[config.mk]
export PLATFORM = ihp-sg13g2
export DESIGN_NAME = mem_port_arbiter
export DESIGN_NICKNAME = d
export VERILOG_FILES = /design/src/rtl/mem_port_arbiter.sv
export SDC_FILE = /design/constraint.sdc
export NUM_CORES = 1
export LEC_CHECK = 0
export ABC_AREA = 1
export BUFFER_PORTS_ARGS = -buffer_cell sg13g2_buf_2
export CORE_UTILIZATION = 40
export DETAILED_ROUTE_END_ITERATION = 16
export GPL_ROUTABILITY_DRIVEN = 0
export PLACE_DENSITY = 0.69
export SYNTH_ARGS = -nofsm -noshare
export SYNTH_HDL_FRONTEND = slang
export SYNTH_SLANG_ARGS = --single-unit
export TNS_END_PERCENT = 50
[constraint.sdc]
create_clock -name clk -period 1.5 [get_ports clk]
set_clock_uncertainty 0.2 [all_clocks]
set_input_delay 0.225 -clock clk [delete_from_list [all_inputs] [get_ports clk]]
set_output_delay 0.225 -clock clk [all_outputs]
set_load 0.05 [all_outputs]
[src/rtl/mem_port_arbiter.sv]
// rtl/mem_port_arbiter.sv - single-port memory arbiter between instruction fetch and load/store
// Data wins in IDLE unless fetch has been starved STARVE_LIMIT grants; the winner's request is registered onto the port.
module mem_port_arbiter #(
    parameter int AW           = 32,
    parameter int DW           = 32,
    parameter int STARVE_LIMIT = 4
) (
    input  logic          clk,
    input  logic          rst_n,
    input  logic          if_req,
    input  logic [AW-1:0] if_addr,
    output logic          if_done,
    output logic [DW-1:0] if_rdata,
    input  logic [1:0]    d_memrw,
    input  logic [AW-1:0] d_addr,
    input  logic [DW-1:0] d_wdata,
    output logic          d_done,
    output logic [DW-1:0] d_rdata,
    output logic          mem_valid,
    output logic          mem_we,
    output logic [AW-1:0] mem_addr,
    output logic [DW-1:0] mem_wdata,
    input  logic          mem_ready,
    input  logic [DW-1:0] mem_rdata,
    output logic          busy
);

    localparam int CW = $clog2(STARVE_LIMIT + 1);
    localparam logic [CW-1:0] LIMIT = CW'(STARVE_LIMIT);

    typedef enum logic [1:0] {IDLE, BUSY_D, BUSY_I, DONE} state_t;

    state_t        state_q, state_d;
    logic          owner_d_q, owner_d_d;
    logic [CW-1:0] starve_q, starve_d;
    logic          mem_valid_q, mem_valid_d;
    logic          mem_we_q, mem_we_d;
    logic [AW-1:0] mem_addr_q, mem_addr_d;
    logic [DW-1:0] mem_wdata_q, mem_wdata_d;
    logic [DW-1:0] if_rdata_q, if_rdata_d;
    logic [DW-1:0] d_rdata_q, d_rdata_d;

    logic d_req, d_write, force_if, grant_d, grant_i;

    // Codes 00 and 11 are both "no request"; only 10 and 01 differ in their bits.
    assign d_req    = ^d_memrw;
    assign d_write  = (d_memrw == 2'b01);
    assign force_if = if_req && (starve_q == LIMIT);
    assign grant_d  = (state_q == IDLE) && d_req && !force_if;
    assign grant_i  = (state_q == IDLE) && if_req && !grant_d;

    always_ff @(posedge clk or negedge rst_n) begin
        if (!rst_n) begin
            state_q <= IDLE;
        end else begin
            state_q <= state_d;
        end
    end

    always_comb begin
        state_d = state_q;
        case (state_q)
            IDLE: begin
                if (grant_d)      state_d = BUSY_D;
                else if (grant_i) state_d = BUSY_I;
            end
            BUSY_D, BUSY_I: begin
                if (mem_ready) state_d = DONE;
            end
            default: state_d = IDLE;
        endcase
    end

    always_comb begin
        busy    = (state_q != IDLE);
        if_done = (state_q == DONE) && !owner_d_q;
        d_done  = (state_q == DONE) && owner_d_q;
    end

    always_comb begin
        owner_d_d   = owner_d_q;
        starve_d    = starve_q;
        mem_valid_d = mem_valid_q;
        mem_we_d    = mem_we_q;
        mem_addr_d  = mem_addr_q;
        mem_wdata_d = mem_wdata_q;
        if_rdata_d  = if_rdata_q;
        d_rdata_d   = d_rdata_q;
        if (state_q == IDLE) begin
            if (grant_d && if_req) begin
                if (starve_q != LIMIT) starve_d = starve_q + CW'(1);
            end else if (grant_i || !if_req) begin
                starve_d = '0;
            end
            if (grant_d || grant_i) begin
                owner_d_d   = grant_d;
                mem_valid_d = 1'b1;
                mem_we_d    = grant_d && d_write;
                mem_addr_d  = grant_d ? d_addr : if_addr;
                mem_wdata_d = (grant_d && d_write) ? d_wdata : '0;
            end
        end else if ((state_q == BUSY_D || state_q == BUSY_I) && mem_ready) begin
            mem_valid_d = 1'b0;
            if (!owner_d_q)     if_rdata_d = mem_rdata;
            else if (!mem_we_q) d_rdata_d  = mem_rdata;
        end
    end

    always_ff @(posedge clk or negedge rst_n) begin
        if (!rst_n) begin
            owner_d_q   <= 1'b0;
            starve_q    <= '0;
            mem_valid_q <= 1'b0;
            mem_we_q    <= 1'b0;
            mem_addr_q  <= '0;
            mem_wdata_q <= '0;
            if_rdata_q  <= '0;
            d_rdata_q   <= '0;
        end else begin
            owner_d_q   <= owner_d_d;
            starve_q    <= starve_d;
            mem_valid_q <= mem_valid_d;
            mem_we_q    <= mem_we_d;
            mem_addr_q  <= mem_addr_d;
            mem_wdata_q <= mem_wdata_d;
            if_rdata_q  <= if_rdata_d;
            d_rdata_q   <= d_rdata_d;
        end
    end

    assign mem_valid = mem_valid_q;
    assign mem_we    = mem_we_q;
    assign mem_addr  = mem_addr_q;
    assign mem_wdata = mem_wdata_q;
    assign if_rdata  = if_rdata_q;
    assign d_rdata   = d_rdata_q;

endmodule

==> results of run 1 <==
## sequential cells by signal, summed over array words and instances (netlist names)
signal / cells
mem_we: 1
d_rdata: 32
mem_addr: 32
if_rdata: 32
state_q: 2
mem_valid: 1
starve_q: 3
mem_wdata: 32
owner_d_q: 1
## what timing repair did
action | 4_1_cts | 5_1_grt
resized for setup | 0 | 7
endpoints found under the setup margin | 0 | 67
hold buffers | 131 | 0
endpoints found under the hold margin | 136 | 0
setup buffers | 0 | 3
## cell type report
cell class / instances / share of cell area (%)
sequential: 136 / 39.0
timing repair buffer: 495 / 32.2
multi-input combinational: 360 / 17.4
clock buffer: 49 / 8.80
inverter: 73 / 2.40
clock inverter: 8 / 0.255
## routing by layer
metal	global-route usage [%]	up-vias	wire length (um)	share of wire, %
Metal4	0.423	0	1630	5.2
Metal1	-	3066	-	-
Metal2	30.9	2888	18300	58
Metal3	13.6	235	11300	36
Metal5	0	-	0	0
## critical path, stage by stage
cell	delay, ns
dlygate4sd3_1	0.34
buf_2	0.08
inv_1	0.07
nor3_1	0.14
buf_2	0.12
nand3b_1	0.09
buf_4	0.11
buf_4	0.10
buf_1	0.09
o21ai_1	0.12
## cell usage after synthesis
cell / number / share of area [%]
nand2b_1: 1 / 0.086
a21oi_1: 1 / 0.086
nand2_1: 172 / 12
dfrbpq_1: 136 / 64
nor2_1: 8 / 0.55
xnor2_1: 2 / 0.28
buf_1: 5 / 0.35
buf_2: 13 / 1.1
nand3_1: 69 / 6.0
o21ai_1: 100 / 8.6
nor2_2: 2 / 0.21
nor2b_1: 1 / 0.086
buf_4: 14 / 1.9
buf_8: 4 / 0.90
inv_8: 1 / 0.17
nand3b_1: 3 / 0.36
inv_1: 72 / 3.7
nor3_1: 1 / 0.086
## power by group
part	switching (mW)	internal, mW
registers	0.558	7.05
clock network	1.33	3.17
logic	4.24	1.97
## through the flow
step                      utilization (%)  worst slack [ns]
after floorplan                         -             0.161
after global routing                 66.8           -0.0134
after detailed placement             52.2           0.00521
after CTS                            66.6            0.0248
after global placement               52.2            0.0639
final                                66.8            0.0329
## kinds of logic after synthesis
group / after synthesis / synth area share [%]
flip-flops: 136 / 63.5
AO/OA/AOI/OAI: 101 / 8.74
XOR/XNOR: 2 / 0.277
AND/OR/NAND/NOR: 257 / 19.3
buffers and inverters: 109 / 8.22
## final timing paths
path                                      end  cells past startpoint   startpoint
worst min-delay path            mem_wdata[27]                      5   d_memrw[1]
max in group asynchronous       mem_wdata[14]                      4        rst_n
worst max register to register    mem_addr[7]                      8   state_q[1]
min in group asynchronous       mem_wdata[30]                      2        rst_n
worst min register to register    if_rdata[6]                      2  if_rdata[6]
worst max-delay path               d_rdata[5]                     10    mem_ready
==> impl_metrics.py, run 1 <==
metrics = {
    "outcome": {
        "status": "finished, violations left",
        "failed_checks": "fanout limit",
    },
    "clocking": {
        "clock_latency_ns": 0.37,
        "cts_made_buffers": 49,
        "cts_max_level": 5,
        "root_buffer": "buf_8",
        "cts_max_path_buffers": 3,
        "cts.reportedPaths.clkPinSlew_ns": 0.03,
        "cts.sinks": 136,
        "tritoncts": "built",
    },
    "cells_and_area": {
        "final_common_cell": "buf_2",
        "area_delta_synth_final_pct": 63.0,
        "final_cell_mix": "buf_2, nand2_1, dfrbpq_1, dlygate4sd3_1, o21ai_1",
        "nets": 1249,
        "diodes": 0,
        "fillCellCount": 1159,
        "seqCellArea_um2": 6670,
        "final_cell_area_um2": 17100,
        "drive_above_1_share_pct": 32.7,
        "multiInputGateArea_um2": 2970,
        "layout.cells.non_filler": 1121,
    },
    "critical_path": {
        "cp.required_ns": 1.52,
        "startpoint_type": "input port",
        "worstSetupPathType": "input port to register",
        "cp-end-kind": "register",
        "rrSetupSlack_ns": 0.08,
        "cp.arrival_ns": 1.49,
        "worst-path-max-fanout": 8,
    },
    "route": {
        "drc": 0,
        "vias": 6189,
        "drt_iter0_markers": 433,
        "routed_wl_um": 31300,
        "first_pass_iters": 4,
        "vias_per_cell": 5.52,
        "ant_nets": 0,
        "wl_per_cell_um": 27.9,
    },
    "placed_design": {
        "io_buffer_count": 266,
        "post_dp_cell_area_um2": 13400,
        "dp_hpwl_um": 21400,
        "dp_cells": 930,
    },
    "sta": {
        "max-slew-margin-rel_pct": 90.3,
        "rsz0062_at_grt": "yes",
        "slew_violations": 0,
        "fmax_mhz": 682,
        "fin_crit_sh_pct": 97.8,
        "period_needed_ns": 1.47,
        "drv_fanout": 1,
        "tns_ns": 0,
        "setup_viol": 0,
        "holdWs_ns": 0.0463,
        "worst_slew_pin_slew_ns": 0.243,
        "hold_violations": 0,
    },
    "power": {
        "p_leak_nw": 708,
        "peakVddDrop_v": 0.0199,
        "p_per_area_nw_per_um2": 1070,
        "power_mw": 18.3,
    },
    "floorplan": {
        "chipWidth_um": 197,
        "rows": 42,
        "tapCellCount": 0,
        "io_pins": 267,
        "fp.coreArea_um2": 25600,
        "start_util_pct": 41.0,
        "die_y_um": 197,
        "die_area_um2": 38800,
    },
    "synth": {
        "synth_nets": 739,
        "ys_types": 18,
        "synth_area_um2": 10500,
        "synth_seq_cells": 136,
        "netlist_instances": 605,
        "postSynthAreaPerCell_um2": 17.3,
        "ys_warn_count": 1,
        "synth_seq_area_share_pct": 63.5,
    },
    "run": {
        "maxCapViolations": 0,
    },
    "global_routing": {
        "grt_use_total_pct": 10.7,
        "grt_pass1_vias": 6175,
        "gr-total-overflow": 0,
        "grt_max_degree": 17,
        "grt_first_pass_wirelength_um": 46600,
        "antenna_found_initial": 0,
    },
    "worst_hold_path": {
        "holdCritPathClass": "input port to register",
    },
}
No activity file was read; power rests on OpenSTA's default activity.
==> run 2, diff against run 1 <==
- CORE_UTILIZATION: 40 -> 45
- PLACE_DENSITY: 0.69 -> 0.76
==> run 2 against run 1 <==
- the run ends with fanout limit, setup timing unresolved
- register-to-register slack got worse by 0.07 ns
- critical endpoint is now mem_addr[12]
- hold slack got worse by 0.041 ns
- utilization rose by 8.0 points
- first-iteration DRC count rose by 6.7%
- worst setup slack got worse by 0.033 ns
- power rose by 1.3%
- largest cell class unchanged
- sequential cell count did not move
- maximum frequency fell by 2.2%
- cell count rose by 0.80%
- combinational power rose by 3.4%
- non-clock buffer count rose by 9
==> impl_metrics.py, run 2 (synthesized netlist as in run 1, its figures left out) <==
metrics = {
    "route": {
        "routed_wl_um": 33000,
        "ant_nets": 0,
        "drt_iter0_markers": 462,
        "vias": 6441,
        "vias_per_cell": 5.70,
        "wl_per_cell_um": 29.2,
        "first_pass_iters": 4,
        "drc": 0,
    },
    "cells_and_area": {
        "nets": 1258,
        "drive_above_1_share_pct": 31.9,
        "layout.cells.non_filler": 1130,
        "diodes": 0,
        "final_util_pct": 74.8,
        "final_cell_mix": "buf_2, nand2_1, dfrbpq_1, dlygate4sd3_1, o21ai_1",
        "final_common_cell": "buf_2",
        "area_delta_synth_final_pct": 64.0,
        "final_cell_area_um2": 17200,
    },
    "critical_path": {
        "r2r-end": "mem_addr[12]",
        "worstSetupPathType": "input port to register",
        "r2r_start": "state_q[1]",
        "rr_worst_depth": 11,
        "worst-path-max-fanout": 8,
        "crit_path_max_incr_delay_ns": 0.37,
        "cp-end-kind": "register",
        "startpoint_type": "input port",
        "rrSetupSlack_ns": 0.01,
        "crit_chain": "dlygate4sd3_1 > buf_2 > nand3_1 > nand2_2 > inv_8 > nor2_2 > buf_2 > buf_8 > buf_16 > buf_16 > nand2_2 > nand3_1",
        "cp.required_ns": 1.53,
        "cp.arrival_ns": 1.53,
        "slowest_stage": "dlygate4sd3_1",
    },
    "clocking": {
        "cts_made_buffers": 49,
        "clock_latency_ns": 0.36,
        "cts.sinks": 136,
        "cts_max_path_buffers": 3,
        "root_buffer": "buf_8",
        "tritoncts": "built",
        "cts.reportedPaths.clkPinSlew_ns": 0.03,
        "cts_max_level": 5,
    },
    "sta": {
        "holdWs_ns": 0.00581,
        "layout_setup_ws_ns": -0.000299,
        "setup_viol": 1,
        "slew_violations": 0,
        "drv_fanout": 1,
        "max-slew-margin-rel_pct": 89.4,
        "worst_slew_pin_slew_ns": 0.267,
        "period_needed_ns": 1.50,
        "fin_crit_sh_pct": 100,
        "hold_violations": 0,
        "fmax_mhz": 667,
    },
    "global_routing": {
        "grt_pass1_vias": 6278,
        "grt_first_pass_wirelength_um": 48400,
        "grt_max_degree": 17,
        "grt_use_total_pct": 12.3,
        "gr-total-overflow": 0,
        "antenna_found_initial": 0,
    },
    "floorplan": {
        "die_area_um2": 35200,
        "chipWidth_um": 188,
        "die_y_um": 188,
        "io_pins": 267,
        "start_util_pct": 45.6,
        "tapCellCount": 0,
        "rows": 40,
        "fp.coreArea_um2": 23000,
    },
    "placed_design": {
        "io_buffer_count": 266,
        "dp_hpwl_um": 20900,
        "dp_cells": 930,
        "post_dp_cell_area_um2": 13300,
    },
    "run": {
        "maxCapViolations": 0,
    },
    "outcome": {
        "failed_checks": "fanout limit, setup timing",
        "status": "finished, violations left",
    },
    "power": {
        "power_mw": 18.6,
        "p_per_area_nw_per_um2": 1080,
        "pwr-share-seq_pct": 41.0,
        "switching_share_pct": 33.8,
        "cell_internal_pwr_mw": 12.3,
        "clkPwrFrac_pct": 24.5,
        "comb_power_share_pct": 34.6,
        "switchingPower_mw": 6.27,
        "peakVddDrop_v": 0.0209,
        "p_leak_nw": 556,
    },
    "worst_hold_path": {
        "holdCritPathClass": "input port to async pin",
    },
}
==> run 2: worst max-delay path by stage <==
stage                from  slack, ns            end
3_3_place_gp   d_memrw[1]       0.07  mem_wdata[30]
4_1_cts        d_memrw[0]       0.04   mem_addr[15]
3_5_place_dp   d_memrw[1]       0.04  mem_wdata[23]
6_report           if_req    -0.0003   mem_addr[12]
5_1_grt        state_q[1]      -0.04    d_rdata[14]
2_1_floorplan  state_q[0]       0.16  mem_wdata[10]
==> run 2: area by class of cell <==
class | count | area, um2
flip-flops and latches | 136 | 6670
fillers | 876 | 5810
repair buffers | 504 | 5590
multi-input cells | 360 | 2990
clock buffers | 49 | 1500
inverters | 73 | 410
clock inverters | 8 | 43.5
==> run 2: critical path, delay by kind of cell <==
family	cells	cell delay, ns
buf+inv	7	0.84
simple gates	5	0.47
==> run 2: layer usage <==
metal	vias up	wire [um]	GRT usage, %
Metal1	3091	-	-
Metal2	3027	18500	34.9
Metal3	319	11600	15.1
Metal4	4	2830	1.53
Metal5	-	72	0.0983
==> run 2: power by group through the flow <==
stage	clock (mW)	combinational [mW]	sequential [mW]
2_1_floorplan	0	1.60	9.79
3_3_place_gp	0	5.77	7.56
3_5_place_dp	0	5.85	7.58
4_1_cts	4.54	6.08	7.56
5_1_grt	4.74	6.80	7.71
6_report	4.54	6.42	7.60
==> run 2: timing repair <==
action / CTS / global route
gates resized for setup: 0 / 22
endpoints found under the hold margin: 134 / 0
hold buffers: 131 / 0
setup buffers: 0 / 13
endpoints found under the setup margin: 0 / 80
==> run 2: metrics by stage <==
| stage | setup WS [ns] | setup TNS (ns) |
|---|---|---|
| floorplan | 0.161 | 0 |
| global placement | 0.0698 | 0 |
| detailed placement | 0.0416 | 0 |
| CTS | 0.0374 | 0 |
| global route | -0.0388 | -0.512 |
| finish | -0.000299 | -0.000299 |
==> run 3, diff against run 2 <==
- RECOVER_POWER: unset -> 25
==> run 3 against run 2 <==
- the flow still finishes with violations (fanout limit, setup timing)
- non-clock buffer count unchanged
- sequential share of layout area increased by 0.057 points
- cell count did not move
- die area did not move
- critical path type unchanged
- largest cell class unchanged
- largest power group unchanged
==> impl_metrics.py, run 3 (synthesized netlist as in run 1, its figures left out) <==
metrics = {
    "outcome": {
        "status": "finished, violations left",
        "failed_checks": "fanout limit, setup timing",
    },
    "cells_and_area": {
        "nets": 1258,
        "diodes": 0,
        "drive_above_1_share_pct": 31.3,
        "layout.cells.non_filler": 1130,
        "area_delta_synth_final_pct": 63.7,
        "final_common_cell": "buf_2",
        "final_cell_mix": "buf_2, nand2_1, dfrbpq_1, dlygate4sd3_1, o21ai_1",
    },
    "route": {
        "vias": 6455,
        "vias_per_cell": 5.71,
        "drt_iter0_markers": 518,
        "first_pass_iters": 5,
        "drc": 0,
        "wl_per_cell_um": 29.2,
        "ant_nets": 0,
        "routed_wl_um": 33000,
    },
    "power": {
        "power_mw": 18.6,
        "p_leak_nw": 555,
        "peakVddDrop_v": 0.0209,
        "p_per_area_nw_per_um2": 1080,
    },
    "placed_design": {
        "dpl_worst_slack_ns": 0.0416,
        "io_buffer_count": 266,
        "dp_cells": 930,
        "dp_hpwl_um": 20900,
    },
    "critical_path": {
        "cp.depth": 12,
        "cp.required_ns": 1.53,
        "rrSetupSlack_ns": 0.01,
        "slowest_stage": "dlygate4sd3_1",
        "worstSetupPathType": "input port to register",
        "startpoint_type": "input port",
        "crit_family": "buffers and inverters",
        "cp-end-kind": "register",
        "worst-path-max-fanout": 8,
        "crit_path_max_incr_delay_ns": 0.37,
        "cp.arrival_ns": 1.54,
        "cp.buffers_inverters": 7,
        "crit_chain": "dlygate4sd3_1 > buf_2 > nand3_1 > nand2_2 > inv_8 > nor2_2 > buf_2 > buf_8 > buf_16 > buf_16 > nand2_2 > nand3_1",
        "rr_worst_depth": 11,
    },
    "sta": {
        "worst_slew_pin_slew_ns": 0.271,
        "max-slew-margin-rel_pct": 89.2,
        "setup_viol": 1,
        "fin_crit_sh_pct": 100,
        "tns_ns": -0.00406,
        "fmax_mhz": 665,
        "hold_violations": 0,
        "slew_violations": 0,
        "drv_fanout": 1,
        "layout_setup_ws_ns": -0.00406,
        "period_needed_ns": 1.50,
    },
    "floorplan": {
        "chipWidth_um": 188,
        "tapCellCount": 0,
        "fp.coreArea_um2": 23000,
        "die_area_um2": 35200,
        "rows": 40,
        "io_pins": 267,
        "start_util_pct": 45.6,
        "die_y_um": 188,
    },
    "clocking": {
        "cts_max_level": 5,
        "clock_latency_ns": 0.36,
        "cts.reportedPaths.clkPinSlew_ns": 0.03,
        "cts_made_buffers": 49,
        "cts.sinks": 136,
        "tritoncts": "built",
        "cts_max_path_buffers": 3,
        "root_buffer": "buf_8",
    },
    "global_routing": {
        "grt_use_total_pct": 12.3,
        "gr-total-overflow": 0,
        "antenna_found_initial": 0,
        "grt_first_pass_wirelength_um": 48400,
        "grt_pass1_vias": 6278,
        "grt_max_degree": 17,
    },
    "worst_hold_path": {
        "holdCritPathClass": "input port to register",
        "min_path_cells": 5,
    },
    "run": {
        "maxCapViolations": 0,
    },
}
## run 3: cell types whose count changed in the layout (fill, tap and decap cells not counted)
cell	before	now
buf_2	285	280
buf_1	73	79
buf_8	39	38
## run 3: path summary, 6_finish.rpt
check | from | endpoint
setup reg to reg | state_q[1] | mem_addr[12]
setup / recovery | if_req | mem_addr[12]
hold / removal | d_memrw[1] | mem_wdata[6]
hold reg to reg | d_rdata[0] | d_rdata[0]
max in group asynchronous | rst_n | mem_addr[22]
min in group asynchronous | rst_n | d_rdata[15]
## run 3: layout make-up
type                       count  area [um2]
sequential                   136        6670
fill                         883        5830
timing repair buffer         504        5560
multi-input combinational    360        2990
clock buffer                  49        1500
inverter                      73         410
clock inverter                 8        43.5
## run 3: what timing repair did
action,in CTS,in global routing
resized for setup,0,22
hold buffers,131,0
endpoints found under the hold margin,134,0
endpoints found under the setup margin,0,80
setup buffers,0,13
## run 3: tightest hold or removal path, delay by kind of cell
family / cells / cell delay (ns)
AOI/OAI and AO/OA: 1 / 0.06
buffers and inverters: 3 / 0.22
and+or+nand+nor: 1 / 0.05
## run 3: per-stage QoR
| stage | hold WS, ns | cell area, um2 | utilization (%) |
|---|---|---|---|
| 6_report | 0.0204 | 17200 | 74.7 |
| 5_1_grt | 0.0397 | 17200 | 74.7 |
| 4_1_cts | 0.00527 | 17000 | 73.8 |
| 3_5_place_dp | 0.0810 | 13300 | 57.8 |
| 3_3_place_gp | 0.0748 | 13300 | 57.8 |
| 2_1_floorplan | 0.0737 | 10500 | - |
## run 3: where the power goes
| part | internal [mW] | total [mW] | switching (mW) |
|---|---|---|---|
| Combinational | 2.07 | 6.41 | 4.35 |
| Sequential | 7.05 | 7.60 | 0.554 |
| Clock | 3.17 | 4.54 | 1.37 |
## run 3: per-layer routing
metal   wire, um  share of wire, %  vias to the layer above  GRT usage, %
Metal3     11500                35                      324          15.1
Metal5        97              0.29                        -        0.0983
Metal2     18600                56                     3034          34.9
Metal4      2740               8.3                        6          1.53
Metal1         -                 -                     3091             -
